This design was run with a modified .lib file in place of the original IHP SG13G2 PDK's. Gate delays, capacitances and power were changed (see the excerpt below), so these are not the results of the original IHP SG13G2. The PDK's .lef, .gds and wire RC files are unchanged.

$ cat config.mk
export PLATFORM = ihp-sg13g2
export DESIGN_NAME = fpu_issue_seq_flat
export DESIGN_NICKNAME = d
export VERILOG_FILES = /design/src/rtl/fpu_issue_seq_pkg.sv /design/src/rtl/fpu_issue_seq_if.sv /design/src/rtl/fpu_lat_counter.sv /design/src/rtl/fpu_issue_seq.sv /design/src/flat_wrapper.sv
export SDC_FILE = /design/constraint.sdc
export NUM_CORES = 1
export LEC_CHECK = 0
export BUFFER_PORTS_ARGS = -buffer_cell sg13g2_buf_4
export CELL_PAD_IN_SITES_DETAIL_PLACEMENT = 1
export CELL_PAD_IN_SITES_GLOBAL_PLACEMENT = 2
export CORE_MARGIN = 24
export CORE_UTILIZATION = 30
export DETAILED_ROUTE_END_ITERATION = 16
export HOLD_SLACK_MARGIN = 0.03
export LIB_FILES = /design/modified/sg13g2_stdcell_typ_1p20V_25C.lib
export PLACE_DENSITY_LB_ADDON = 0.1
export SLEW_MARGIN = 20
export SYNTH_ARGS = -nofsm -noshare
export SYNTH_HDL_FRONTEND = slang
export SYNTH_SLANG_ARGS = --single-unit
$ cat constraint.sdc
create_clock -name clk -period 4.69 [get_ports clk]
set_input_delay 0.938 -clock clk [delete_from_list [all_inputs] [get_ports clk]]
set_output_delay 0.938 -clock clk [all_outputs]
set_load 0.01 [all_outputs]
$ cat src/rtl/fpu_issue_seq_pkg.sv
// Shared definitions for the FP issue sequencer: select codes, FSM state
// encoding and the mapping from select code to FPU latency.
package fpu_issue_seq_pkg;

  // FPU select codes; the FPU decoder uses the same values
  localparam logic [4:0] SEL_FADD  = 5'd0;
  localparam logic [4:0] SEL_FSUB  = 5'd1;
  localparam logic [4:0] SEL_FMUL  = 5'd2;
  localparam logic [4:0] SEL_FDIV  = 5'd3;
  localparam logic [4:0] SEL_FSQRT = 5'd4;

  // Default latencies, in cycles from the issue edge to the first writeback cycle
  localparam int unsigned DEF_LAT_ADD  = 3;
  localparam int unsigned DEF_LAT_MUL  = 4;
  localparam int unsigned DEF_LAT_DIV  = 12;
  localparam int unsigned DEF_LAT_SQRT = 16;
  localparam int unsigned DEF_CNT_W    = 5;

  typedef enum logic [1:0] {
    ST_IDLE = 2'd0,
    ST_BUSY = 2'd1,
    ST_DONE = 2'd2
  } seq_state_e;

  // Latency class of an operation; anything not in the multi-cycle set
  // (sign-inject, min/max, compare, move, convert) completes in one cycle
  function automatic int unsigned fpu_latency(input logic [4:0] sel,
                                              input int unsigned latAdd,
                                              input int unsigned latMul,
                                              input int unsigned latDiv,
                                              input int unsigned latSqrt);
    case (sel)
      SEL_FADD, SEL_FSUB: return latAdd;
      SEL_FMUL:           return latMul;
      SEL_FDIV:           return latDiv;
      SEL_FSQRT:          return latSqrt;
      default:            return 1;
    endcase
  endfunction

endpackage

$ cat src/rtl/fpu_issue_seq_if.sv
// Pipeline-facing bundle of the FP issue sequencer. Signal suffixes are
// written from the sequencer's point of view.
interface fpu_issue_seq_if;
  logic       issue_valid_i;
  logic       issue_ready_o;
  logic [4:0] sel_i;
  logic [4:0] rd_i;
  logic       we_i;
  logic [4:0] rs1_i;
  logic [4:0] rs2_i;
  logic [4:0] rs3_i;
  logic       rs_fp_i;
  logic       flush_i;
  logic       fpu_start_o;
  logic [4:0] fpu_sel_o;
  logic       busy_o;
  logic       stall_o;
  logic       hazard_o;
  logic       wb_valid_o;
  logic       wb_ready_i;
  logic [4:0] wb_rd_o;
  logic       wb_we_o;

  // The sequencer itself
  modport slave (
    input  issue_valid_i, sel_i, rd_i, we_i, rs1_i, rs2_i, rs3_i, rs_fp_i,
           flush_i, wb_ready_i,
    output issue_ready_o, fpu_start_o, fpu_sel_o, busy_o, stall_o, hazard_o,
           wb_valid_o, wb_rd_o, wb_we_o
  );

  // The pipeline side that issues ops and consumes writebacks
  modport master (
    output issue_valid_i, sel_i, rd_i, we_i, rs1_i, rs2_i, rs3_i, rs_fp_i,
           flush_i, wb_ready_i,
    input  issue_ready_o, fpu_start_o, fpu_sel_o, busy_o, stall_o, hazard_o,
           wb_valid_o, wb_rd_o, wb_we_o
  );
endinterface

$ cat src/rtl/fpu_lat_counter.sv
// Latency down counter: loads LAT-1 on issue, counts down while the op is
// in flight and flags the last busy cycle. It stops at zero rather than wrap.
module fpu_lat_counter #(
  parameter int unsigned CNT_W = 5
) (
  input  logic             clk,
  input  logic             rst_n,
  input  logic             load_i,
  input  logic [CNT_W-1:0] load_val_i,
  input  logic             dec_i,
  output logic             one_o
);

  logic [CNT_W-1:0] cnt_q;
  logic [CNT_W-1:0] cnt_d;

  // Next count: a load wins over a decrement, and zero is sticky
  always_comb begin
    cnt_d = cnt_q;
    if (load_i)
      cnt_d = load_val_i;
    else if (dec_i && (cnt_q != '0))
      cnt_d = cnt_q - CNT_W'(1);
  end

  // Count register
  always_ff @(posedge clk or negedge rst_n) begin
    if (!rst_n)
      cnt_q <= '0;
    else
      cnt_q <= cnt_d;
  end

  assign one_o = (cnt_q == CNT_W'(1));

endmodule

$ cat src/rtl/fpu_issue_seq.sv
// FP issue sequencer: holds one FP op for its class latency, presents the
// result to FP writeback, and reports stalls and RAW hazards to the pipeline.
module fpu_issue_seq
  import fpu_issue_seq_pkg::*;
#(
  parameter int unsigned LAT_ADD  = DEF_LAT_ADD,
  parameter int unsigned LAT_MUL  = DEF_LAT_MUL,
  parameter int unsigned LAT_DIV  = DEF_LAT_DIV,
  parameter int unsigned LAT_SQRT = DEF_LAT_SQRT,
  parameter int unsigned CNT_W    = DEF_CNT_W
) (
  input logic             clk,
  input logic             rst_n,
  fpu_issue_seq_if.slave  bus
);

  seq_state_e       state_q;
  logic [4:0]       sel_q;
  logic [4:0]       rd_q;
  logic             we_q;

  int unsigned      opLat;
  logic [CNT_W-1:0] latMinus1;
  logic             latIsOne;
  logic             issueReady;
  logic             issueFire;
  logic             cntOne;
  logic             busy;
  logic             srcMatch;

  // Latency of the op currently offered by decode
  always_comb begin
    opLat     = fpu_latency(bus.sel_i, LAT_ADD, LAT_MUL, LAT_DIV, LAT_SQRT);
    latMinus1 = CNT_W'(opLat - 32'd1);
    latIsOne  = (opLat == 32'd1);
  end

  // Ready in IDLE, or in DONE when the result leaves this cycle; held low in reset
  assign issueReady = rst_n && ((state_q == ST_IDLE) ||
                                ((state_q == ST_DONE) && bus.wb_ready_i));
  assign issueFire  = bus.issue_valid_i && issueReady && !bus.flush_i;

  fpu_lat_counter #(.CNT_W(CNT_W)) u_cnt (
    .clk       (clk),
    .rst_n     (rst_n),
    .load_i    (issueFire),
    .load_val_i(latMinus1),
    .dec_i     (state_q == ST_BUSY),
    .one_o     (cntOne)
  );

  // Sequencer FSM plus the latched op; flush beats writeback completion
  always_ff @(posedge clk or negedge rst_n) begin
    if (!rst_n) begin
      state_q <= ST_IDLE;
      sel_q   <= '0;
      rd_q    <= '0;
      we_q    <= 1'b0;
    end else if (issueFire) begin
      sel_q   <= bus.sel_i;
      rd_q    <= bus.rd_i;
      we_q    <= bus.we_i;
      state_q <= latIsOne ? ST_DONE : ST_BUSY;
    end else if (bus.flush_i) begin
      state_q <= ST_IDLE;
    end else begin
      case (state_q)
        ST_BUSY: if (cntOne) state_q <= ST_DONE;
        ST_DONE: if (bus.wb_ready_i) state_q <= ST_IDLE;
        default: state_q <= ST_IDLE;
      endcase
    end
  end

  assign busy     = (state_q != ST_IDLE);
  assign srcMatch = (bus.rs1_i == rd_q) || (bus.rs2_i == rd_q) ||
                    (bus.rs3_i == rd_q);

  assign bus.issue_ready_o = issueReady;
  assign bus.fpu_start_o   = issueFire;
  assign bus.fpu_sel_o     = sel_q;
  assign bus.busy_o        = busy;
  assign bus.stall_o       = rst_n && bus.issue_valid_i && !issueReady;
  assign bus.hazard_o      = busy && we_q && bus.rs_fp_i && srcMatch;
  assign bus.wb_valid_o    = (state_q == ST_DONE) && !bus.flush_i;
  assign bus.wb_rd_o       = rd_q;
  assign bus.wb_we_o       = bus.wb_valid_o && we_q;

endmodule

$ cat src/flat_wrapper.sv
// flat-port wrapper written by rule: the top's interface ports become plain ports
module fpu_issue_seq_flat import fpu_issue_seq_pkg::*;
#(
  parameter int unsigned LAT_ADD  = DEF_LAT_ADD,
  parameter int unsigned LAT_MUL  = DEF_LAT_MUL,
  parameter int unsigned LAT_DIV  = DEF_LAT_DIV,
  parameter int unsigned LAT_SQRT = DEF_LAT_SQRT,
  parameter int unsigned CNT_W    = DEF_CNT_W
)
  (clk, rst_n, bus_issue_valid_i, bus_sel_i, bus_rd_i, bus_we_i, bus_rs1_i, bus_rs2_i, bus_rs3_i, bus_rs_fp_i, bus_flush_i, bus_wb_ready_i, bus_issue_ready_o, bus_fpu_start_o, bus_fpu_sel_o, bus_busy_o, bus_stall_o, bus_hazard_o, bus_wb_valid_o, bus_wb_rd_o, bus_wb_we_o);
  fpu_issue_seq_if bus_i ();
  input logic clk;
  input logic rst_n;
  input wire logic [$bits(bus_i.issue_valid_i)-1:0] bus_issue_valid_i;
  input wire logic [$bits(bus_i.sel_i)-1:0] bus_sel_i;
  input wire logic [$bits(bus_i.rd_i)-1:0] bus_rd_i;
  input wire logic [$bits(bus_i.we_i)-1:0] bus_we_i;
  input wire logic [$bits(bus_i.rs1_i)-1:0] bus_rs1_i;
  input wire logic [$bits(bus_i.rs2_i)-1:0] bus_rs2_i;
  input wire logic [$bits(bus_i.rs3_i)-1:0] bus_rs3_i;
  input wire logic [$bits(bus_i.rs_fp_i)-1:0] bus_rs_fp_i;
  input wire logic [$bits(bus_i.flush_i)-1:0] bus_flush_i;
  input wire logic [$bits(bus_i.wb_ready_i)-1:0] bus_wb_ready_i;
  output wire logic [$bits(bus_i.issue_ready_o)-1:0] bus_issue_ready_o;
  output wire logic [$bits(bus_i.fpu_start_o)-1:0] bus_fpu_start_o;
  output wire logic [$bits(bus_i.fpu_sel_o)-1:0] bus_fpu_sel_o;
  output wire logic [$bits(bus_i.busy_o)-1:0] bus_busy_o;
  output wire logic [$bits(bus_i.stall_o)-1:0] bus_stall_o;
  output wire logic [$bits(bus_i.hazard_o)-1:0] bus_hazard_o;
  output wire logic [$bits(bus_i.wb_valid_o)-1:0] bus_wb_valid_o;
  output wire logic [$bits(bus_i.wb_rd_o)-1:0] bus_wb_rd_o;
  output wire logic [$bits(bus_i.wb_we_o)-1:0] bus_wb_we_o;
  assign bus_i.issue_valid_i = bus_issue_valid_i;
  assign bus_i.sel_i = bus_sel_i;
  assign bus_i.rd_i = bus_rd_i;
  assign bus_i.we_i = bus_we_i;
  assign bus_i.rs1_i = bus_rs1_i;
  assign bus_i.rs2_i = bus_rs2_i;
  assign bus_i.rs3_i = bus_rs3_i;
  assign bus_i.rs_fp_i = bus_rs_fp_i;
  assign bus_i.flush_i = bus_flush_i;
  assign bus_i.wb_ready_i = bus_wb_ready_i;
  assign bus_issue_ready_o = bus_i.issue_ready_o;
  assign bus_fpu_start_o = bus_i.fpu_start_o;
  assign bus_fpu_sel_o = bus_i.fpu_sel_o;
  assign bus_busy_o = bus_i.busy_o;
  assign bus_stall_o = bus_i.stall_o;
  assign bus_hazard_o = bus_i.hazard_o;
  assign bus_wb_valid_o = bus_i.wb_valid_o;
  assign bus_wb_rd_o = bus_i.wb_rd_o;
  assign bus_wb_we_o = bus_i.wb_we_o;
  fpu_issue_seq #(.LAT_ADD(LAT_ADD), .LAT_MUL(LAT_MUL), .LAT_DIV(LAT_DIV), .LAT_SQRT(LAT_SQRT), .CNT_W(CNT_W)) u_core (.clk(clk), .rst_n(rst_n), .bus(bus_i));
endmodule
$ cat ihp-sg13g2_excerpts/config.mk
# Some lines of ihp-sg13g2/config.mk
# The design's config.mk overrides what is set with ?=.
export DONT_USE_CELLS += \
sg13g2_lgcp_1 \
sg13g2_sighold \
sg13g2_slgcp_1 \
sg13g2_dfrbp_2
export CORE_MARGIN ?= 17.5
export PLACE_DENSITY ?= 0.65
export MIN_ROUTING_LAYER    ?= Metal2
export MAX_ROUTING_LAYER    ?= Metal5
$ cat ihp-sg13g2_excerpts/tech.lef
# Some lines of ihp-sg13g2/lef/sg13g2_tech.lef
LAYER Metal2
  TYPE ROUTING ;
  DIRECTION VERTICAL ;
  PITCH 0.48 ;
  WIDTH 0.20 ;
END Metal2
LAYER Metal3
  TYPE ROUTING ;
  DIRECTION HORIZONTAL ;
  PITCH 0.42 ;
  WIDTH 0.20 ;
END Metal3
LAYER Metal4
  TYPE ROUTING ;
  DIRECTION VERTICAL ;
  PITCH 0.48 ;
  WIDTH 0.20 ;
END Metal4
LAYER Metal5
  TYPE ROUTING ;
  DIRECTION HORIZONTAL ;
  PITCH 0.42 ;
  WIDTH 0.20 ;
END Metal5
# Some lines of ihp-sg13g2/lef/sg13g2_stdcell.lef
SITE CoreSite
  CLASS CORE ;
  SIZE 0.48 BY 3.78 ;
END CoreSite
$ cat ihp-sg13g2_excerpts/setRC.tcl
# Some lines of ihp-sg13g2/setRC.tcl
# Resistance in kohm and capacitance in pF, per um of wire. Final timing uses extracted values instead.
set_layer_rc -layer Metal2 -resistance 2.53519E-03 -capacitance 1.69121E-04
set_layer_rc -layer Metal3 -resistance 1.54329E-03 -capacitance 1.82832E-04
set_layer_rc -layer Metal4 -resistance 6.31424E-04 -capacitance 1.66454E-04
set_layer_rc -layer Metal5 -resistance 6.84051E-04 -capacitance 8.57431E-05
set_wire_rc -signal -resistance 2.07259E-03 -capacitance 1.73072E-04
set_wire_rc -clock -resistance 2.48603E-03 -capacitance 1.44812E-04
$ cat ihp-sg13g2_excerpts/modified/cells.lib
/* modified .lib (not the original values) */
/* Excerpt of the modified library that the flow read. It holds, for a selection of cell families,
   the type with the most instances after synthesis of the first run. It also covers part of the
   worst setup path after synthesis of the first run. Delay tables are given for some arcs of that
   path, cut to the rows and columns near its slews and loads. Further tables are examples, with
   their first few index points only. Other cells, attributes and tables are omitted. */
/* /design/modified/sg13g2_stdcell_typ_1p20V_25C.lib (modified) */
library (sg13g2_stdcell_typ_1p20V_25C) {
  delay_model : table_lookup;
  capacitive_load_unit (1,pf);
  leakage_power_unit : "1pW";
  time_unit : "1ns";
  voltage_unit : "1V";
  input_threshold_pct_fall : 50;
  input_threshold_pct_rise : 50;
  nom_voltage : 1.2;
  output_threshold_pct_fall : 50;
  output_threshold_pct_rise : 50;
  slew_lower_threshold_pct_fall : 20;
  slew_lower_threshold_pct_rise : 20;
  slew_upper_threshold_pct_fall : 80;
  slew_upper_threshold_pct_rise : 80;
  power_lut_template (POWER_7x7ds1) {
    variable_1 : input_transition_time;
    variable_2 : total_output_net_capacitance;
  }
  lu_table_template (TIMING_DELAY_7x7ds1) {
    variable_1 : input_net_transition;
    variable_2 : total_output_net_capacitance;
  }
  power_lut_template (passive_POWER_7x1ds1) {
    variable_1 : input_transition_time;
  }
  cell (sg13g2_a21oi_1) {
    area : 9.072;
    cell_leakage_power : 203.769;
    pin (Y) {
      direction : "output";
      function : "!((A1*A2)+B1)";
      timing () {
        related_pin : "A1";
        timing_sense : negative_unate;
        timing_type : combinational;
        cell_rise (TIMING_DELAY_7x7ds1) {
          index_1 ("0.0186, 0.0966, 0.174");
          index_2 ("0.001, 0.0234");
          values ( \
            "0.0422192, 0.160833", \
            "0.065383, 0.190046", \
            "0.0780629, 0.214607" \
          );
        }
      }
    }
    pin (A1) {
      direction : "input";
      capacitance : 0.00430991;
      rise_capacitance : 0.00426987;
      fall_capacitance : 0.00434995;
    }
    pin (A2) {
      direction : "input";
      capacitance : 0.00436077;
      rise_capacitance : 0.00442702;
      fall_capacitance : 0.00429452;
    }
    pin (B1) {
      direction : "input";
      capacitance : 0.00411595;
      rise_capacitance : 0.00421678;
      fall_capacitance : 0.00401514;
    }
  }
  cell (sg13g2_and2_1) {
    area : 9.072;
    cell_leakage_power : 335.768;
    pin (X) {
      direction : "output";
      function : "(A*B)";
      timing () {
        related_pin : "A";
        timing_sense : positive_unate;
        timing_type : combinational;
        cell_rise (TIMING_DELAY_7x7ds1) {
          index_1 ("0.0186, 0.0966, 0.174");
          index_2 ("0.001, 0.0234");
          values ( \
            "0.0948054, 0.193167", \
            "0.140837, 0.24059", \
            "0.171044, 0.271979" \
          );
        }
      }
    }
    pin (A) {
      direction : "input";
      capacitance : 0.00254256;
      rise_capacitance : 0.00254437;
      fall_capacitance : 0.00254074;
    }
    pin (B) {
      direction : "input";
      capacitance : 0.00253612;
      rise_capacitance : 0.0025895;
      fall_capacitance : 0.00248274;
    }
  }
  cell (sg13g2_buf_8) {
    area : 23.5872;
    cell_leakage_power : 1482.36;
    pin (X) {
      direction : "output";
      function : "A";
      timing () {
        related_pin : "A";
        timing_sense : positive_unate;
        timing_type : combinational;
        cell_rise (TIMING_DELAY_7x7ds1) {
          index_1 ("0.0966, 0.174");
          index_2 ("0.001, 0.1872");
          values ( \
            "0.143328, 0.256573", \
            "0.180962, 0.297212" \
          );
        }
      }
    }
    pin (A) {
      direction : "input";
      capacitance : 0.00985065;
      rise_capacitance : 0.0100152;
      fall_capacitance : 0.00968613;
    }
  }
  cell (sg13g2_dfrbpq_1) {
    area : 48.9888;
    cell_leakage_power : 1291.61;
    pin (Q) {
      direction : "output";
      function : "IQ";
      timing () {
        related_pin : "CLK";
        timing_sense : non_unate;
        timing_type : rising_edge;
        cell_rise (TIMING_DELAY_7x7ds1) {
          index_1 ("0.0186, 0.0966");
          index_2 ("0.001, 0.0234, 0.039");
          values ( \
            "0.261041, 0.369999, 0.442336", \
            "0.323785, 0.433702, 0.506234" \
          );
        }
      }
    }
    pin (CLK) {
      direction : "input";
      capacitance : 0.00318513;
      rise_capacitance : 0.00341475;
      fall_capacitance : 0.00291724;
      internal_power () {
        rise_power (passive_POWER_7x1ds1) {
          index_1 ("0.0186, 0.0966, 0.174");
          values ( \
            "0.0159074, 0.0153511, 0.0153891" \
          );
        }
      }
    }
    pin (D) {
      direction : "input";
      capacitance : 0.00163256;
      rise_capacitance : 0.00162096;
      fall_capacitance : 0.00164418;
    }
    pin (RESET_B) {
      direction : "input";
      capacitance : 0.00584966;
      rise_capacitance : 0.00586108;
      fall_capacitance : 0.00584014;
    }
    ff (IQ,IQN) {
      clear : "RESET_B'";
      clocked_on : "CLK";
      next_state : "D";
    }
  }
  cell (sg13g2_inv_1) {
    area : 5.4432;
    cell_leakage_power : 96.3949;
    pin (Y) {
      direction : "output";
      function : "!(A)";
    }
    pin (A) {
      direction : "input";
      capacitance : 0.00421515;
      rise_capacitance : 0.00429122;
      fall_capacitance : 0.00413909;
    }
  }
  cell (sg13g2_inv_2) {
    area : 7.2576;
    pin (Y) {
      direction : "output";
      function : "!(A)";
      timing () {
        related_pin : "A";
        timing_sense : negative_unate;
        timing_type : combinational;
        cell_rise (TIMING_DELAY_7x7ds1) {
          index_1 ("0.174, 0.3294");
          index_2 ("0.001, 0.0468, 0.078");
          values ( \
            "0.0603367, 0.233753, 0.307307", \
            "0.0736925, 0.309647, 0.402312" \
          );
        }
      }
    }
    pin (A) {
      direction : "input";
      capacitance : 0.00834207;
      rise_capacitance : 0.00849131;
      fall_capacitance : 0.00819282;
    }
  }
  cell (sg13g2_mux2_1) {
    area : 18.144;
    cell_leakage_power : 497.605;
    pin (X) {
      direction : "output";
      function : "(!S*A0)+(S*A1)";
      timing () {
        related_pin : "A0";
        timing_sense : positive_unate;
        timing_type : combinational;
        cell_rise (TIMING_DELAY_7x7ds1) {
          index_1 ("0.0186, 0.0966");
          index_2 ("0.001, 0.0234, 0.039");
          values ( \
            "0.117421, 0.222382, 0.288357", \
            "0.170204, 0.27566, 0.341778" \
          );
        }
      }
      internal_power () {
        related_pin : "S";
        rise_power (POWER_7x7ds1) {
          index_1 ("0.0186, 0.0966, 0.174");
          index_2 ("0.001, 0.0234, 0.039");
          values ( \
            "0.0111644, 0.0116326, 0.0116664", \
            "0.0110521, 0.0114965, 0.0115683", \
            "0.0110137, 0.011371, 0.0114468" \
          );
        }
      }
    }
    pin (A0) {
      direction : "input";
      capacitance : 0.00325324;
      rise_capacitance : 0.00330292;
      fall_capacitance : 0.00320355;
    }
    pin (A1) {
      direction : "input";
      capacitance : 0.00337499;
      rise_capacitance : 0.00342447;
      fall_capacitance : 0.00332551;
    }
    pin (S) {
      direction : "input";
      capacitance : 0.00590886;
      rise_capacitance : 0.00596301;
      fall_capacitance : 0.00585472;
    }
  }
  cell (sg13g2_nand2b_1) {
    area : 9.072;
    cell_leakage_power : 360.13;
    pin (Y) {
      direction : "output";
      function : "!(!A_N*B)";
    }
    pin (A_N) {
      direction : "input";
      capacitance : 0.00269062;
      rise_capacitance : 0.00272652;
      fall_capacitance : 0.00265471;
    }
    pin (B) {
      direction : "input";
      capacitance : 0.00363044;
      rise_capacitance : 0.00377245;
      fall_capacitance : 0.00348845;
    }
  }
  cell (sg13g2_nand4_1) {
    area : 10.8864;
    pin (Y) {
      direction : "output";
      function : "!(A*B*C*D)";
      timing () {
        related_pin : "D";
        timing_sense : negative_unate;
        timing_type : combinational;
        cell_fall (TIMING_DELAY_7x7ds1) {
          index_1 ("0.0186, 0.0966, 0.174");
          index_2 ("0.001, 0.0234");
          values ( \
            "0.0978884, 0.30785", \
            "0.128377, 0.342182", \
            "0.14927, 0.369854" \
          );
        }
      }
    }
    pin (A) {
      direction : "input";
      capacitance : 0.00344524;
      rise_capacitance : 0.00348296;
      fall_capacitance : 0.0034075;
    }
    pin (B) {
      direction : "input";
      capacitance : 0.00361241;
      rise_capacitance : 0.00372838;
      fall_capacitance : 0.00349643;
    }
    pin (C) {
      direction : "input";
      capacitance : 0.00363488;
      rise_capacitance : 0.0037661;
      fall_capacitance : 0.00350366;
    }
    pin (D) {
      direction : "input";
      capacitance : 0.00359921;
      rise_capacitance : 0.00374552;
      fall_capacitance : 0.0034529;
    }
  }
  cell (sg13g2_nor2_1) {
    area : 7.2576;
    cell_leakage_power : 184.919;
    pin (Y) {
      direction : "output";
      function : "!(A+B)";
      timing () {
        related_pin : "A";
        timing_sense : negative_unate;
        timing_type : combinational;
        cell_rise (TIMING_DELAY_7x7ds1) {
          index_1 ("0.0186, 0.0966");
          index_2 ("0.001, 0.0234, 0.039");
          values ( \
            "0.0482401, 0.198855, 0.3021", \
            "0.0754522, 0.234646, 0.338239" \
          );
        }
      }
    }
    pin (A) {
      direction : "input";
      capacitance : 0.00462183;
      rise_capacitance : 0.00457851;
      fall_capacitance : 0.00466515;
    }
    pin (B) {
      direction : "input";
      capacitance : 0.00443697;
      rise_capacitance : 0.00454901;
      fall_capacitance : 0.00432492;
    }
  }
  cell (sg13g2_o21ai_1) {
    area : 9.072;
    cell_leakage_power : 249.481;
    pin (Y) {
      direction : "output";
      function : "!((A1+A2)*B1)";
      timing () {
        related_pin : "A1";
        timing_sense : negative_unate;
        timing_type : combinational;
        cell_rise (TIMING_DELAY_7x7ds1) {
          index_1 ("0.0186, 0.0966");
          index_2 ("0.001, 0.0234, 0.039");
          values ( \
            "0.0909044, 0.304133, 0.450138", \
            "0.129674, 0.348204, 0.494594" \
          );
        }
      }
    }
    pin (A1) {
      direction : "input";
      capacitance : 0.00337155;
      rise_capacitance : 0.00346418;
      fall_capacitance : 0.00327892;
    }
    pin (A2) {
      direction : "input";
      capacitance : 0.0033406;
      rise_capacitance : 0.00352754;
      fall_capacitance : 0.00315366;
    }
    pin (B1) {
      direction : "input";
      capacitance : 0.00320963;
      rise_capacitance : 0.00329962;
      fall_capacitance : 0.00311964;
    }
  }
  cell (sg13g2_or2_1) {
    area : 9.072;
    cell_leakage_power : 157.406;
    pin (X) {
      direction : "output";
      function : "(A+B)";
      timing () {
        related_pin : "A";
        timing_sense : positive_unate;
        timing_type : combinational;
        cell_rise (TIMING_DELAY_7x7ds1) {
          index_1 ("0.0186, 0.0966");
          index_2 ("0.001, 0.0234");
          values ( \
            "0.0603124, 0.130905", \
            "0.100078, 0.17123" \
          );
        }
      }
    }
    pin (A) {
      direction : "input";
      capacitance : 0.00283906;
      rise_capacitance : 0.00282819;
      fall_capacitance : 0.00284992;
    }
    pin (B) {
      direction : "input";
      capacitance : 0.00264169;
      rise_capacitance : 0.0027013;
      fall_capacitance : 0.00258206;
    }
  }
  cell (sg13g2_xor2_1) {
    area : 14.5152;
    cell_leakage_power : 378.875;
    pin (X) {
      direction : "output";
      function : "(A^B)";
      timing () {
        related_pin : "A";
        timing_sense : non_unate;
        timing_type : combinational;
        cell_rise (TIMING_DELAY_7x7ds1) {
          index_1 ("0.0186, 0.0966");
          index_2 ("0.001, 0.0234, 0.039");
          values ( \
            "0.0552026, 0.179227, 0.264171", \
            "0.0820992, 0.210341, 0.295561" \
          );
        }
      }
      internal_power () {
        related_pin : "B";
        rise_power (POWER_7x7ds1) {
          index_1 ("0.0186, 0.0966");
          index_2 ("0.001, 0.0234");
          values ( \
            "0.00734733, 0.00691441", \
            "0.00662679, 0.00656939" \
          );
        }
      }
    }
    pin (A) {
      direction : "input";
      capacitance : 0.00614744;
      rise_capacitance : 0.00622061;
      fall_capacitance : 0.00607426;
    }
    pin (B) {
      direction : "input";
      capacitance : 0.0054951;
      rise_capacitance : 0.00558194;
      fall_capacitance : 0.00540826;
    }
  }
}
The following results are with the modified .lib, not the original.
# Word level (Yosys, flattened, before mapping)
# Index checks and enable logic that the tools add are counted.
# op_classes
mux	9
mul	0
reduce_logical	24
bitwise_logic	0
eq_ne	13
addsub	2
n_shift	0
div	0
order_cmp	0
# ops
cell	n
$pmux W5 S4	1
$eq A5 B1 Y1 const B	3
$eq A5 B5 Y1	3
$logic_and A1 B1 Y1	12
$eq A5 B2 Y1 const B	2
$mux W2	5
$mux W5	2
$sub A5 B1 Y5 const B	2
$eq A5 B3 Y1 const B	1
$logic_not A5 Y1	1
$reduce_bool A5 Y1	1
$ne A4 B3 Y1 const B	1
$ne A4 B4 Y1 const B	1
$pmux W2 S2	1
$reduce_bool A2 Y1	2
$logic_or A1 B1 Y1	3
$eq A2 B1 Y1 const B	1
$eq A2 B2 Y1 const B	1
$logic_not A1 Y1	2
$logic_not A2 Y1	1
$reduce_and A2 Y1	1
$reduce_or A2 Y1	1
# totals
reg_bits	18
output_inout_bits	17
elab_cells	53
latchBits	0
ramBits	0
n_memories	0
mem_bits_ro	0

# Logic depth before layout (Yosys ltp)
# Gate-level depths: netlist of the first run.
# logic_depth
word_depth	8
depth_mapped	6

# By module
# A second synthesis of the first run with hierarchy kept.
# unflattened
hier_cells	116
area_unflattened_um2	1999.4
# by_module_without_submodules
module	area_per_inst_um2	instances	cells_per_inst	seq_area_each_um2
fpu_issue_seq	1435.2	1	79	636.9
fpu_lat_counter	564.2	1	37	244.9

# Worst setup path before layout of the first run
# No wires, ideal clock.
# synth_path
kind	input port to output port
from	in bus_flush_i
to	out bus_fpu_start_o
cell_stages	4
t_arrival_ns	1.633
slack_ns	2.119
path_cell_list	nor2_1 -> nand4_1 -> inv_2 -> buf_8
# synth_between
elab_chain_cells	2
# synth_rtl
element	line	rtl
start: declaration	flat_wrapper.sv:22	input wire logic [$bits(bus_i.flush_i)-1:0] bus_flush_i;
$logic_not A1 Y1	fpu_issue_seq.sv:41	assign issueFire = bus.issue_valid_i && issueReady && !bus.flush_i;
$logic_and A1 B1 Y1	fpu_issue_seq.sv:41	
end: declaration	flat_wrapper.sv:25	output wire logic [$bits(bus_i.fpu_start_o)-1:0] bus_fpu_start_o;
# No other way between the ends.

# Final worst setup path of the first run
# Ends and elaborated chain as after synthesis.

# The excerpt's cells in the synthesized netlist of the first run
# synth_cell_usage
lib_cell	n	total_area_um2
dfrbpq_1	18	881.8
xor2_1	12	174.2
mux2_1	11	199.6
nor2_1	9	65.3
a21oi_1	6	54.4
o21ai_1	6	54.4
nand2b_1	4	36.3
inv_1	4	21.8
nand4_1	3	32.7
and2_1	3	27.2
or2_1	2	18.1
buf_8	1	23.6
inv_2	1	7.3
other types (11)	28	292.0
total	108	1888.6

# Worst setup path after synthesis of the first run, arc by arc
# No wires, ideal clock.
# synth_path_start
kind	input port to output port
input_arrival_ns	0.9380
# synth_arcs
lib_cell	pins	edges	input_transition_ns	fanout	output_load_pF	arc_delay_ns
nor2_1	A->Y	fall->rise	0.0000	2	0.0063	0.0771
nand4_1	D->Y	rise->fall	0.1008	2	0.0112	0.2266
inv_2	A->Y	fall->rise	0.1874	5	0.0339	0.1898
buf_8	A->X	rise->rise	0.1525	10	0.0508	0.2014
# synth_path_end
t_arrival_ns	1.6329
required_ns	3.7520
slack_ns	2.1191

The following results are with the modified .lib, not the original.
==> results.cfg, run 1 <==
[status]
status = finished clean

[die]
rows = 20
n_tap_cell = 0
start_util = 0.315
core_area_mm2 = 0.00599
io_pins = 49
die-area_mm2 = 0.0162
die_h_um = 127
die_width_um = 127

[detailed_routing]
dr_wl_metal4_um = 0
num_vias = 916
dr.pass1.iters = 4
drcViolationCount = 0
dr_wl_metal3_um = 2070
wirelength_um = 4690
drt_iter0_drc = 45
wire_per_inst_um = 28.4
wl_metal2_um = 2630
final_antenna_net_count = 0
viasPerCell = 5.55

[global_route]
antenna_found_initial = 0
grt_first_pass_wirelength_um = 7330
grt_max_degree = 9
overflow = 0
grt_pass1_vias = 1048
grt_usage = 0.0430

[setup_path]
worst-path-buf-inv = 3
crit_chain = buf_4 -> nor2_1 -> nand4_1 -> inv_2 -> buf_4
critPathKind = in -> out
critPathCaptureType = output port
cp_max_fo = 8
startpoint_type = input port
r2r-start = u_core.state_q[0]
r2r_end = u_core.bus.wb_rd_o[2]
critPathSlowestCell = nand4_1
slowest_delay_ns = 0.45
r2r_slack_ns = 2.39
path_common_cell = buf_4
crit_path_start = bus_flush_i
crit_family = buffers and inverters
rr_worst_depth = 5
required_ns = 3.75
cp_data_arrival_time_ns = 2.21

[power_and_ir_drop]
p_per_area_mw_per_mm2 = 222
power.switching_uw = 105
p_int_uw = 489
clkPwrFrac = 0.169
swShare = 0.177
pwr-share-comb = 0.203
leakagePower_uw = 0.510
pwr-share-seq = 0.629
ir_worst_vdd_uv = 1680
power_uw = 594

[synthesis]
syn_inst = 108
syn_nets = 140
synth_warnings = 1
synth-main-ff-cell = dfrbpq_1
syn_avg_cell_area_um2 = 17.5
synth_area_mm2 = 0.00189
synthXorXnorAreaFrac = 0.115
synth_compound_area_frac = 0.0873
netlist-cell-type-count = 24
synth_comb_area_leader = simple AND/OR/NAND/NOR gates
synth-simple-area-share = 0.192
ys_seq_area_frac = 0.467
ys_seq_elements = 18
synthMuxAreaShare = 0.106

[cells_and_area]
final_layout_size_suffix_gt1_frac = 0.345
area_growth_pct = 41.5
layout.nets = 197
diodes = 0

[sta]
finalSetupViolCount = 0
fin_tns_setup_ns = 0
finalCritPeriodShare = 0.672
min_period_ns = 3.15
drv_slew = 0
finalHoldViolCount = 0
max_freq_mhz = 317
tightest_slew_ns = 0.466
rsz0062_at_grt = no
max_slew_margin = 0.814
clock-skew-final_ns = 0.00928
drv_fanout = 0

[clock_tree]
path_clk_slew_ns = 0.06
clk_latency_ns = 0.32
post-cts-setup-buffer-count = 0
hold_buffers = 0
clock-root-buffer = buf_4
cts_tree = done
clock-sinks = 18
h-tree-depth = 2
clockBufferDepth = 2
cts_buffers = 5
cts_resized = 0

[hold_path]
min_from = u_core.bus.fpu_sel_o[2]
min_path_cells = 2
hold_end = u_core.bus.fpu_sel_o[2]
min_path_type = reg -> reg

[job]
drv_cap = 0

[placed_design]
io_buffer_count = 48
gp_congestion = 0.548
hpwl_um = 3990
==> worst reg2reg max path: stages, from the launching register on <==
cell      delay [ns]
dfrbpq_1        0.40
nor2_1          0.14
nand4_1         0.45
inv_2           0.33
buf_1           0.43
mux2_1          0.36
==> worst max-delay path by stage <==
stage / endpoint / slack, ns / cells past startpoint
2_1_floorplan: bus_fpu_start_o / 2.12 / 4
3_3_place_gp: bus_fpu_start_o / 1.64 / 5
3_5_place_dp: bus_fpu_start_o / 1.54 / 5
4_1_cts: bus_fpu_start_o / 1.54 / 5
5_1_grt: bus_fpu_start_o / 1.40 / 5
6_report: bus_fpu_start_o / 1.54 / 5
==> layer usage <==
layer,GRT usage,share of wire
Metal2,0.109,0.56
Metal3,0.0676,0.44
Metal4,0,0
Metal5,0,0
==> metrics by stage <==
step | hold WS [ns] | std cells | utilization | area [um2] | worst slack, ns
6_report | 0.495 | 165 | 0.446 | 2670 | 1.54
5_1_grt | 0.530 | 165 | 0.446 | 2670 | 1.40
4_1_cts | 0.505 | 165 | 0.446 | 2670 | 1.54
3_5_place_dp | 0.474 | 158 | 0.431 | 2580 | 1.54
3_3_place_gp | 0.459 | 158 | 0.431 | 2580 | 1.64
2_1_floorplan | 0.467 | 108 | - | 1890 | 2.12
==> state kept, by name (all words and copies together) (netlist names) <==
register,flops
u_core.bus.wb_rd_o,5
u_core.u_cnt.cnt_q,5
u_core.state_q,2
u_core.bus.fpu_sel_o,5
u_core.we_q,1
==> Yosys cell counts (all sizes together), types with 2 or more instances <==
master	number	area [um2]
dfrbpq	18	882
xor2	12	174
mux2	11	200
nor2	9	65.3
a21oi	6	54.4
o21ai	6	54.4
inv	5	29.0
nand2b	5	50.8
a22oi	4	43.4
nor3	4	36.3
nor4	4	43.5
and2	3	27.2
nand2	3	21.8
nand3	3	27.2
nand4	3	32.7
nor2b	3	27.2
xnor2	3	43.5
buf	2	32.7
or2	2	18.1
==> power groups by stage <==
stage / clock network (uW) / registers [uW] / logic (uW)
after floorplan: 0 / 377 / 56.2
after global placement: 0 / 379 / 121
after detailed placement: 0 / 379 / 122
after CTS: 102 / 374 / 123
after global routing: 109 / 377 / 131
final: 100 / 374 / 120
==> cell type report <==
cell class | instances | area, um2
sequential | 18 | 882
multi-input combinational | 83 | 945
timing repair buffer | 52 | 726
fill | 419 | 3310
clock buffer | 7 | 90.7
inverter | 5 | 29.0
==> placed cells by master (no fill, tap or decap), types with 3 or more instances in the layout <==
master and instances:
a21oi_1 6, a22oi_1 4, and2_1 3, buf_1 4, buf_4 53, dfrbpq_1 18
inv_1 4, mux2_1 11, nand2_1 3, nand2b_1 4, nand3_1 3, nand4_1 3
nor2_1 9, nor2b_1 3, nor3_1 4, nor4_1 4, o21ai_1 6, xnor2_1 3
xor2_1 12
==> cell families after synthesis <==
logic type | Yosys count
muxes | 11
and+or+nand+nor | 40
buffers and inverters | 7
AOI/OAI and AO/OA | 17
xor gates and xnor gates | 15
DFF | 18
Note: power is estimated with default switching activity, not from simulation.
==> inputs of run 2 (changes only) <==
--- a/config.mk
+++ b/config.mk
@@ -5,6 +5,7 @@
 export SDC_FILE = /design/constraint.sdc
 export NUM_CORES = 1
 export LEC_CHECK = 0
+export ABC_AREA = 1
 export BUFFER_PORTS_ARGS = -buffer_cell sg13g2_buf_4
 export CELL_PAD_IN_SITES_DETAIL_PLACEMENT = 1
 export CELL_PAD_IN_SITES_GLOBAL_PLACEMENT = 2
==> constraint.sdc (replaced) <==
create_clock -name clk -period 3 [get_ports clk]
set_input_delay 0.6 -clock clk [delete_from_list [all_inputs] [get_ports clk]]
set_output_delay 0.6 -clock clk [all_outputs]
set_load 0.01 [all_outputs]
The following results are with the modified .lib, not the original.
==> results.cfg, run 2 <==
[status]
status = finished clean

[global_route]
grt_first_pass_wirelength_um = 8550
overflow = 0
grt_max_degree = 9
grt_usage = 0.0463
antenna_found_initial = 0
grt_pass1_vias = 1217

[setup_path]
cp_max_fo = 7
worst-path-buf-inv = 4
slowest_delay_ns = 0.32
cp_data_arrival_time_ns = 1.67
critPathCaptureType = output port
crit_chain = buf_4 -> buf_1 -> inv_1 -> a21oi_2 -> nor2b_1 -> nor2_1 -> buf_4
required_ns = 2.40
startpoint_type = input port
critPathKind = in -> out
crit_family = buffers and inverters
critPathSlowestCell = buf_1
path_common_cell = buf_4

[die]
io_pins = 49
core_area_mm2 = 0.00655
die_width_um = 131
die_h_um = 131
n_tap_cell = 0
start_util = 0.312
die-area_mm2 = 0.0171
rows = 21

[cells_and_area]
final_core_util = 0.433
diodes = 0
final_cell_mix = buf_4, nand2_1, dfrbpq_1
fillers = 481
area_growth_pct = 38.7
layout.nets = 230
final_common_cell = buf_4
final_layout_size_suffix_gt1_frac = 0.313
fin_area_mm2 = 0.00284

[sta]
fin_tns_setup_ns = 0
drv_slew = 0
rsz0062_at_grt = no
finalHoldViolCount = 0
min_period_ns = 2.27
layout_setup_ws_ns = 0.730
max_slew_margin = 0.850
max_freq_mhz = 440
clock-skew-final_ns = 0.00703
finalSetupViolCount = 0
finalCritPeriodShare = 0.757
tightest_slew_ns = 0.377
drv_fanout = 0

[clock_tree]
cts_tree = done
clockBufferDepth = 2
hold_buffers = 0
cts_buffers = 5
path_clk_slew_ns = 0.07
clk_latency_ns = 0.32
clock-sinks = 18
h-tree-depth = 2
cts_resized = 0
post-cts-setup-buffer-count = 0
clock-root-buffer = buf_4

[synthesis]
syn_avg_cell_area_um2 = 14.8
yosysTopAreaCell = dfrbpq_1
netlist_top_cells_count = dfrbpq_1, nand2_1, nor2_1
synth-main-ff-cell = dfrbpq_1
netlist-cell-type-count = 23
ys_top_cells_by_area = dfrbpq_1, nand2_1, nand3_1
yosysTopAreaCellShare = 0.431
synth_warnings = 1
ys_seq_elements = 18
syn_inst = 138
ys_seq_area_frac = 0.431
syn_nets = 170
synth_area_mm2 = 0.00205

[placed_design]
place_area_mm2 = 0.00275
hpwl_um = 4740
gp_congestion = 0.563
dp_slack_ns = 0.705
io_buffer_count = 48

[job]
drv_cap = 0

[detailed_routing]
viasPerCell = 5.35
final_antenna_net_count = 0
num_vias = 1060
wire_per_inst_um = 27.4
drt_iter0_drc = 26
dr.pass1.iters = 4
wirelength_um = 5440
drcViolationCount = 0

[hold_path]
min_path_type = reg -> reg

[power_and_ir_drop]
power_uw = 1030
ir_worst_vdd_uv = 3730
p_per_area_mw_per_mm2 = 362
leakagePower_uw = 0.559
==> run 2: changes by cell type in the layout (fill, tap and decap cells not counted), sizes merged, moves of 3 or more <==
cell	previous run	this run
xor2	12	6
o21ai	6	2
a21oi	6	13
nor4	4	1
nand2b	5	2
nand3	3	14
a22oi	4	1
nand2	3	21
mux2	11	6
nor2	9	17
buf	59	62
nand4	3	0
xnor2	3	8
inv	5	14
==> run 2: layout make-up <==
type	count	area [um2]	area share
Clock buffer	7	90.7	0.0320
Inverter	14	81.6	0.0288
Multi-Input combinational cell	104	1040	0.365
Sequential cell	18	882	0.311
Timing Repair Buffer	55	748	0.263
==> run 2: per-layer routing <==
metal   vias to the layer above  GRT usage  wire [um]
Metal1                      587          -          -
Metal2                      469      0.122       3120
Metal3                        4     0.0696       2290
Metal4                        0          0         21
Metal5                        -          0          0
==> run 2: kinds of logic (layout without fill, tap and decap cells) <==
kind of cell              count (synthesis)  in the layout  synth area share
DFF                                      18             18             0.431
xor gates and xnor gates                 14             14            0.0993
buffers and inverters                    16             76            0.0629
AOI/OAI and AO/OA                        16             16            0.0745
and+or+nand+nor                          68             68             0.279
muxes                                     6              6            0.0532
==> run 2: where the power goes <==
| group | internal [uW] | switching [uW] |
|---|---|---|
| Clock | 94.3 | 64.1 |
| Sequential | 568 | 43.5 |
| Combinational | 156 | 101 |
| Total | 819 | 209 |
==> run 2: final timing paths <==
path	from	to	slack [ns]	cells after the start
worst max-delay path	rst_n	bus_stall_o	0.73	7
worst max register to register	u_core.state_q[1]	u_core.bus.fpu_sel_o[1]	1.19	7
min in group asynchronous	rst_n	u_core.state_q[0]	1.02	2
max in group asynchronous	rst_n	u_core.u_cnt.cnt_q[1]	1.52	3
worst min register to register	u_core.bus.fpu_sel_o[2]	u_core.bus.fpu_sel_o[2]	0.51	2
worst min-delay path	u_core.bus.fpu_sel_o[2]	u_core.bus.fpu_sel_o[2]	0.51	2
==> run 2: stage by stage <==
step,instances,hold WS [ns]
after detailed placement,191,0.477
after global routing,198,0.540
after CTS,198,0.510
after floorplan,138,0.484
final,198,0.510
after global placement,191,0.472
==> run 2: worst min-delay path, stage by stage (launching register included) <==
cell,delay (ns)
dfrbpq_1,0.33
nor2_1,0.10
a21oi_1,0.04
==> inputs of run 3 (changes only) <==
--- a/config.mk
+++ b/config.mk
@@ -5,12 +5,12 @@
 export SDC_FILE = /design/constraint.sdc
 export NUM_CORES = 1
 export LEC_CHECK = 0
-export ABC_AREA = 1
+export ABC_AREA = 0
 export BUFFER_PORTS_ARGS = -buffer_cell sg13g2_buf_4
 export CELL_PAD_IN_SITES_DETAIL_PLACEMENT = 1
 export CELL_PAD_IN_SITES_GLOBAL_PLACEMENT = 2
 export CORE_MARGIN = 24
-export CORE_UTILIZATION = 30
+export CORE_UTILIZATION = 27
 export DETAILED_ROUTE_END_ITERATION = 16
 export HOLD_SLACK_MARGIN = 0.03
 export LIB_FILES = /design/modified/sg13g2_stdcell_typ_1p20V_25C.lib
==> constraint.sdc (replaced) <==
create_clock -name clk -period 1.8 [get_ports clk]
set_input_delay 0.36 -clock clk [delete_from_list [all_inputs] [get_ports clk]]
set_output_delay 0.36 -clock clk [all_outputs]
set_load 0.01 [all_outputs]
The following results are with the modified .lib, not the original.
==> results.cfg, run 3 (synthesis gave the netlist of run 1 again) <==
[cells_and_area]
area_growth_pct = 50.0
final_layout_size_suffix_gt1_frac = 0.404
diodes = 0
fillers = 465
final_common_cell = buf_4
final_cell_mix = buf_4, buf_1, xor2_1
final_cells = 178
layout.nets = 210

[setup_path]
crit_chain = xor2_1 -> nor4_2 -> nand3_1 -> nand3_1 -> buf_4
cp_max_fo = 5
rr_worst_depth = 6
worst-path-buf-inv = 1
slowest_delay_ns = 0.38
critPathCaptureType = output port
crit_family = simple AND/OR/NAND/NOR gates
r2r-start = u_core.state_q[0]
required_ns = 1.44
r2r_slack_ns = 0.20
critPathSlowestCell = dfrbpq_2
cp_data_arrival_time_ns = 1.39
path_common_cell = nand3_1
r2r_end = u_core.u_cnt.cnt_q[3]
startpoint_type = flop
critPathKind = reg -> out

[detailed_routing]
dr.pass1.iters = 4
viasPerCell = 5.60
dr_wl_metal4_um = 30
wire_per_inst_um = 28.6
drcViolationCount = 0
num_vias = 996
final_antenna_net_count = 0
dr_wl_metal3_um = 2270
wirelength_um = 5090
drt_iter0_drc = 44
wl_metal2_um = 2790

[global_route]
grt_max_degree = 9
grt_usage = 0.0420
antenna_found_initial = 0
overflow = 0
grt_pass1_vias = 1127
grt_first_pass_wirelength_um = 7860

[clock_tree]
clock-sinks = 18
clk_latency_ns = 0.31
clock-root-buffer = buf_4
clockBufferDepth = 2
cts_tree = done
path_clk_slew_ns = 0.07
h-tree-depth = 2
hold_buffers = 0
cts_buffers = 5

[placed_design]
placed_cells = 163
io_buffer_count = 48
gp_congestion = 0.556
hpwl_um = 4200

[power_and_ir_drop]
power_uw = 1590
clkPwrFrac = 0.162
pwr-share-seq = 0.614
pwr-share-comb = 0.223
swShare = 0.181
leakagePower_uw = 0.587
p_int_uw = 1300
ir_worst_vdd_uv = 2970
power.switching_uw = 288
p_per_area_mw_per_mm2 = 561

[die]
start_util = 0.285
rows = 21
die_h_um = 132
die_width_um = 132
io_pins = 49
die-area_mm2 = 0.0173
n_tap_cell = 0
core_area_mm2 = 0.00663

[sta]
tightest_slew_ns = 0.384
finalSetupViolCount = 0
max_freq_mhz = 570
rsz0062_at_grt = yes
clock-skew-final_ns = 0.00489
drv_slew = 0
max_slew_margin = 0.847
min_period_ns = 1.75
finalHoldViolCount = 0
fin_tns_setup_ns = 0
finalCritPeriodShare = 0.974
drv_fanout = 0

[hold_path]
hold_end = u_core.bus.wb_rd_o[2]
min_from = bus_rd_i[2]
min_path_cells = 2
min_path_type = in -> reg

[status]
status = finished clean

[job]
drv_cap = 0
==> run 3: cell count changes in the layout (fill, tap and decap cells not counted), sizes merged, moves of 6 or more <==
cell	previous run	this run
xor2	6	12
inv	14	5
buf	62	72
a21oi	13	6
nand3	14	3
nor2	17	9
nand2	21	3
==> run 3: cell type report <==
type                    instances  area (um2)  share of cell area
flip-flops and latches         18         894               0.316
multi-input cells              83         978               0.345
inverters                       5        29.0              0.0102
repair buffers                 65         840               0.297
clock buffers                   7        90.7              0.0320
==> run 3: layer usage <==
layer   share of wire  up-vias  GRT usage
Metal4         0.0059        0          0
Metal1              -      536          -
Metal2           0.55      451      0.109
Metal3           0.45        9     0.0643
Metal5              0        -          0
==> run 3: metrics by stage <==
step | setup WS (ns) | instance area [um2] | utilization | hold slack [ns]
final | 0.0470 | 2830 | 0.427 | 0.357
after global routing | -0.0692 | 2830 | 0.427 | 0.342
after CTS | 0.00158 | 2830 | 0.427 | 0.348
after detailed placement | -0.0165 | 2650 | 0.400 | 0.485
after global placement | 0.105 | 2650 | 0.400 | 0.484
after floorplan | 0.280 | 1890 | - | 0.467
==> run 3: timing repair <==
item / 4_1_cts / 5_1_grt
setup buffers: 7 / 3
pin swaps: 1 / 9
gates cloned: 0 / 0
setup endpoints to repair: 2 / 9
resized for setup: 10 / 2
==> run 3: power by group through the flow <==
stage	registers (uW)	logic, uW	clock network, uW
floorplan	981	146	0
global placement	985	324	0
detailed placement	986	328	0
CTS	982	349	264
global route	985	386	284
finish	977	355	258
==> run 3: worst max path at each step <==
stage	endpoint	cells past startpoint	start	slack, ns
2_1_floorplan	u_core.bus.wb_rd_o[4]	5	u_core.state_q[0]	0.28
3_3_place_gp	u_core.u_cnt.cnt_q[0]	7	bus_flush_i	0.10
3_5_place_dp	u_core.u_cnt.cnt_q[0]	7	bus_flush_i	-0.02
4_1_cts	bus_hazard_o	5	u_core.bus.wb_rd_o[3]	0.002
5_1_grt	bus_hazard_o	5	u_core.bus.wb_rd_o[3]	-0.07
6_report	bus_hazard_o	5	u_core.bus.wb_rd_o[3]	0.05
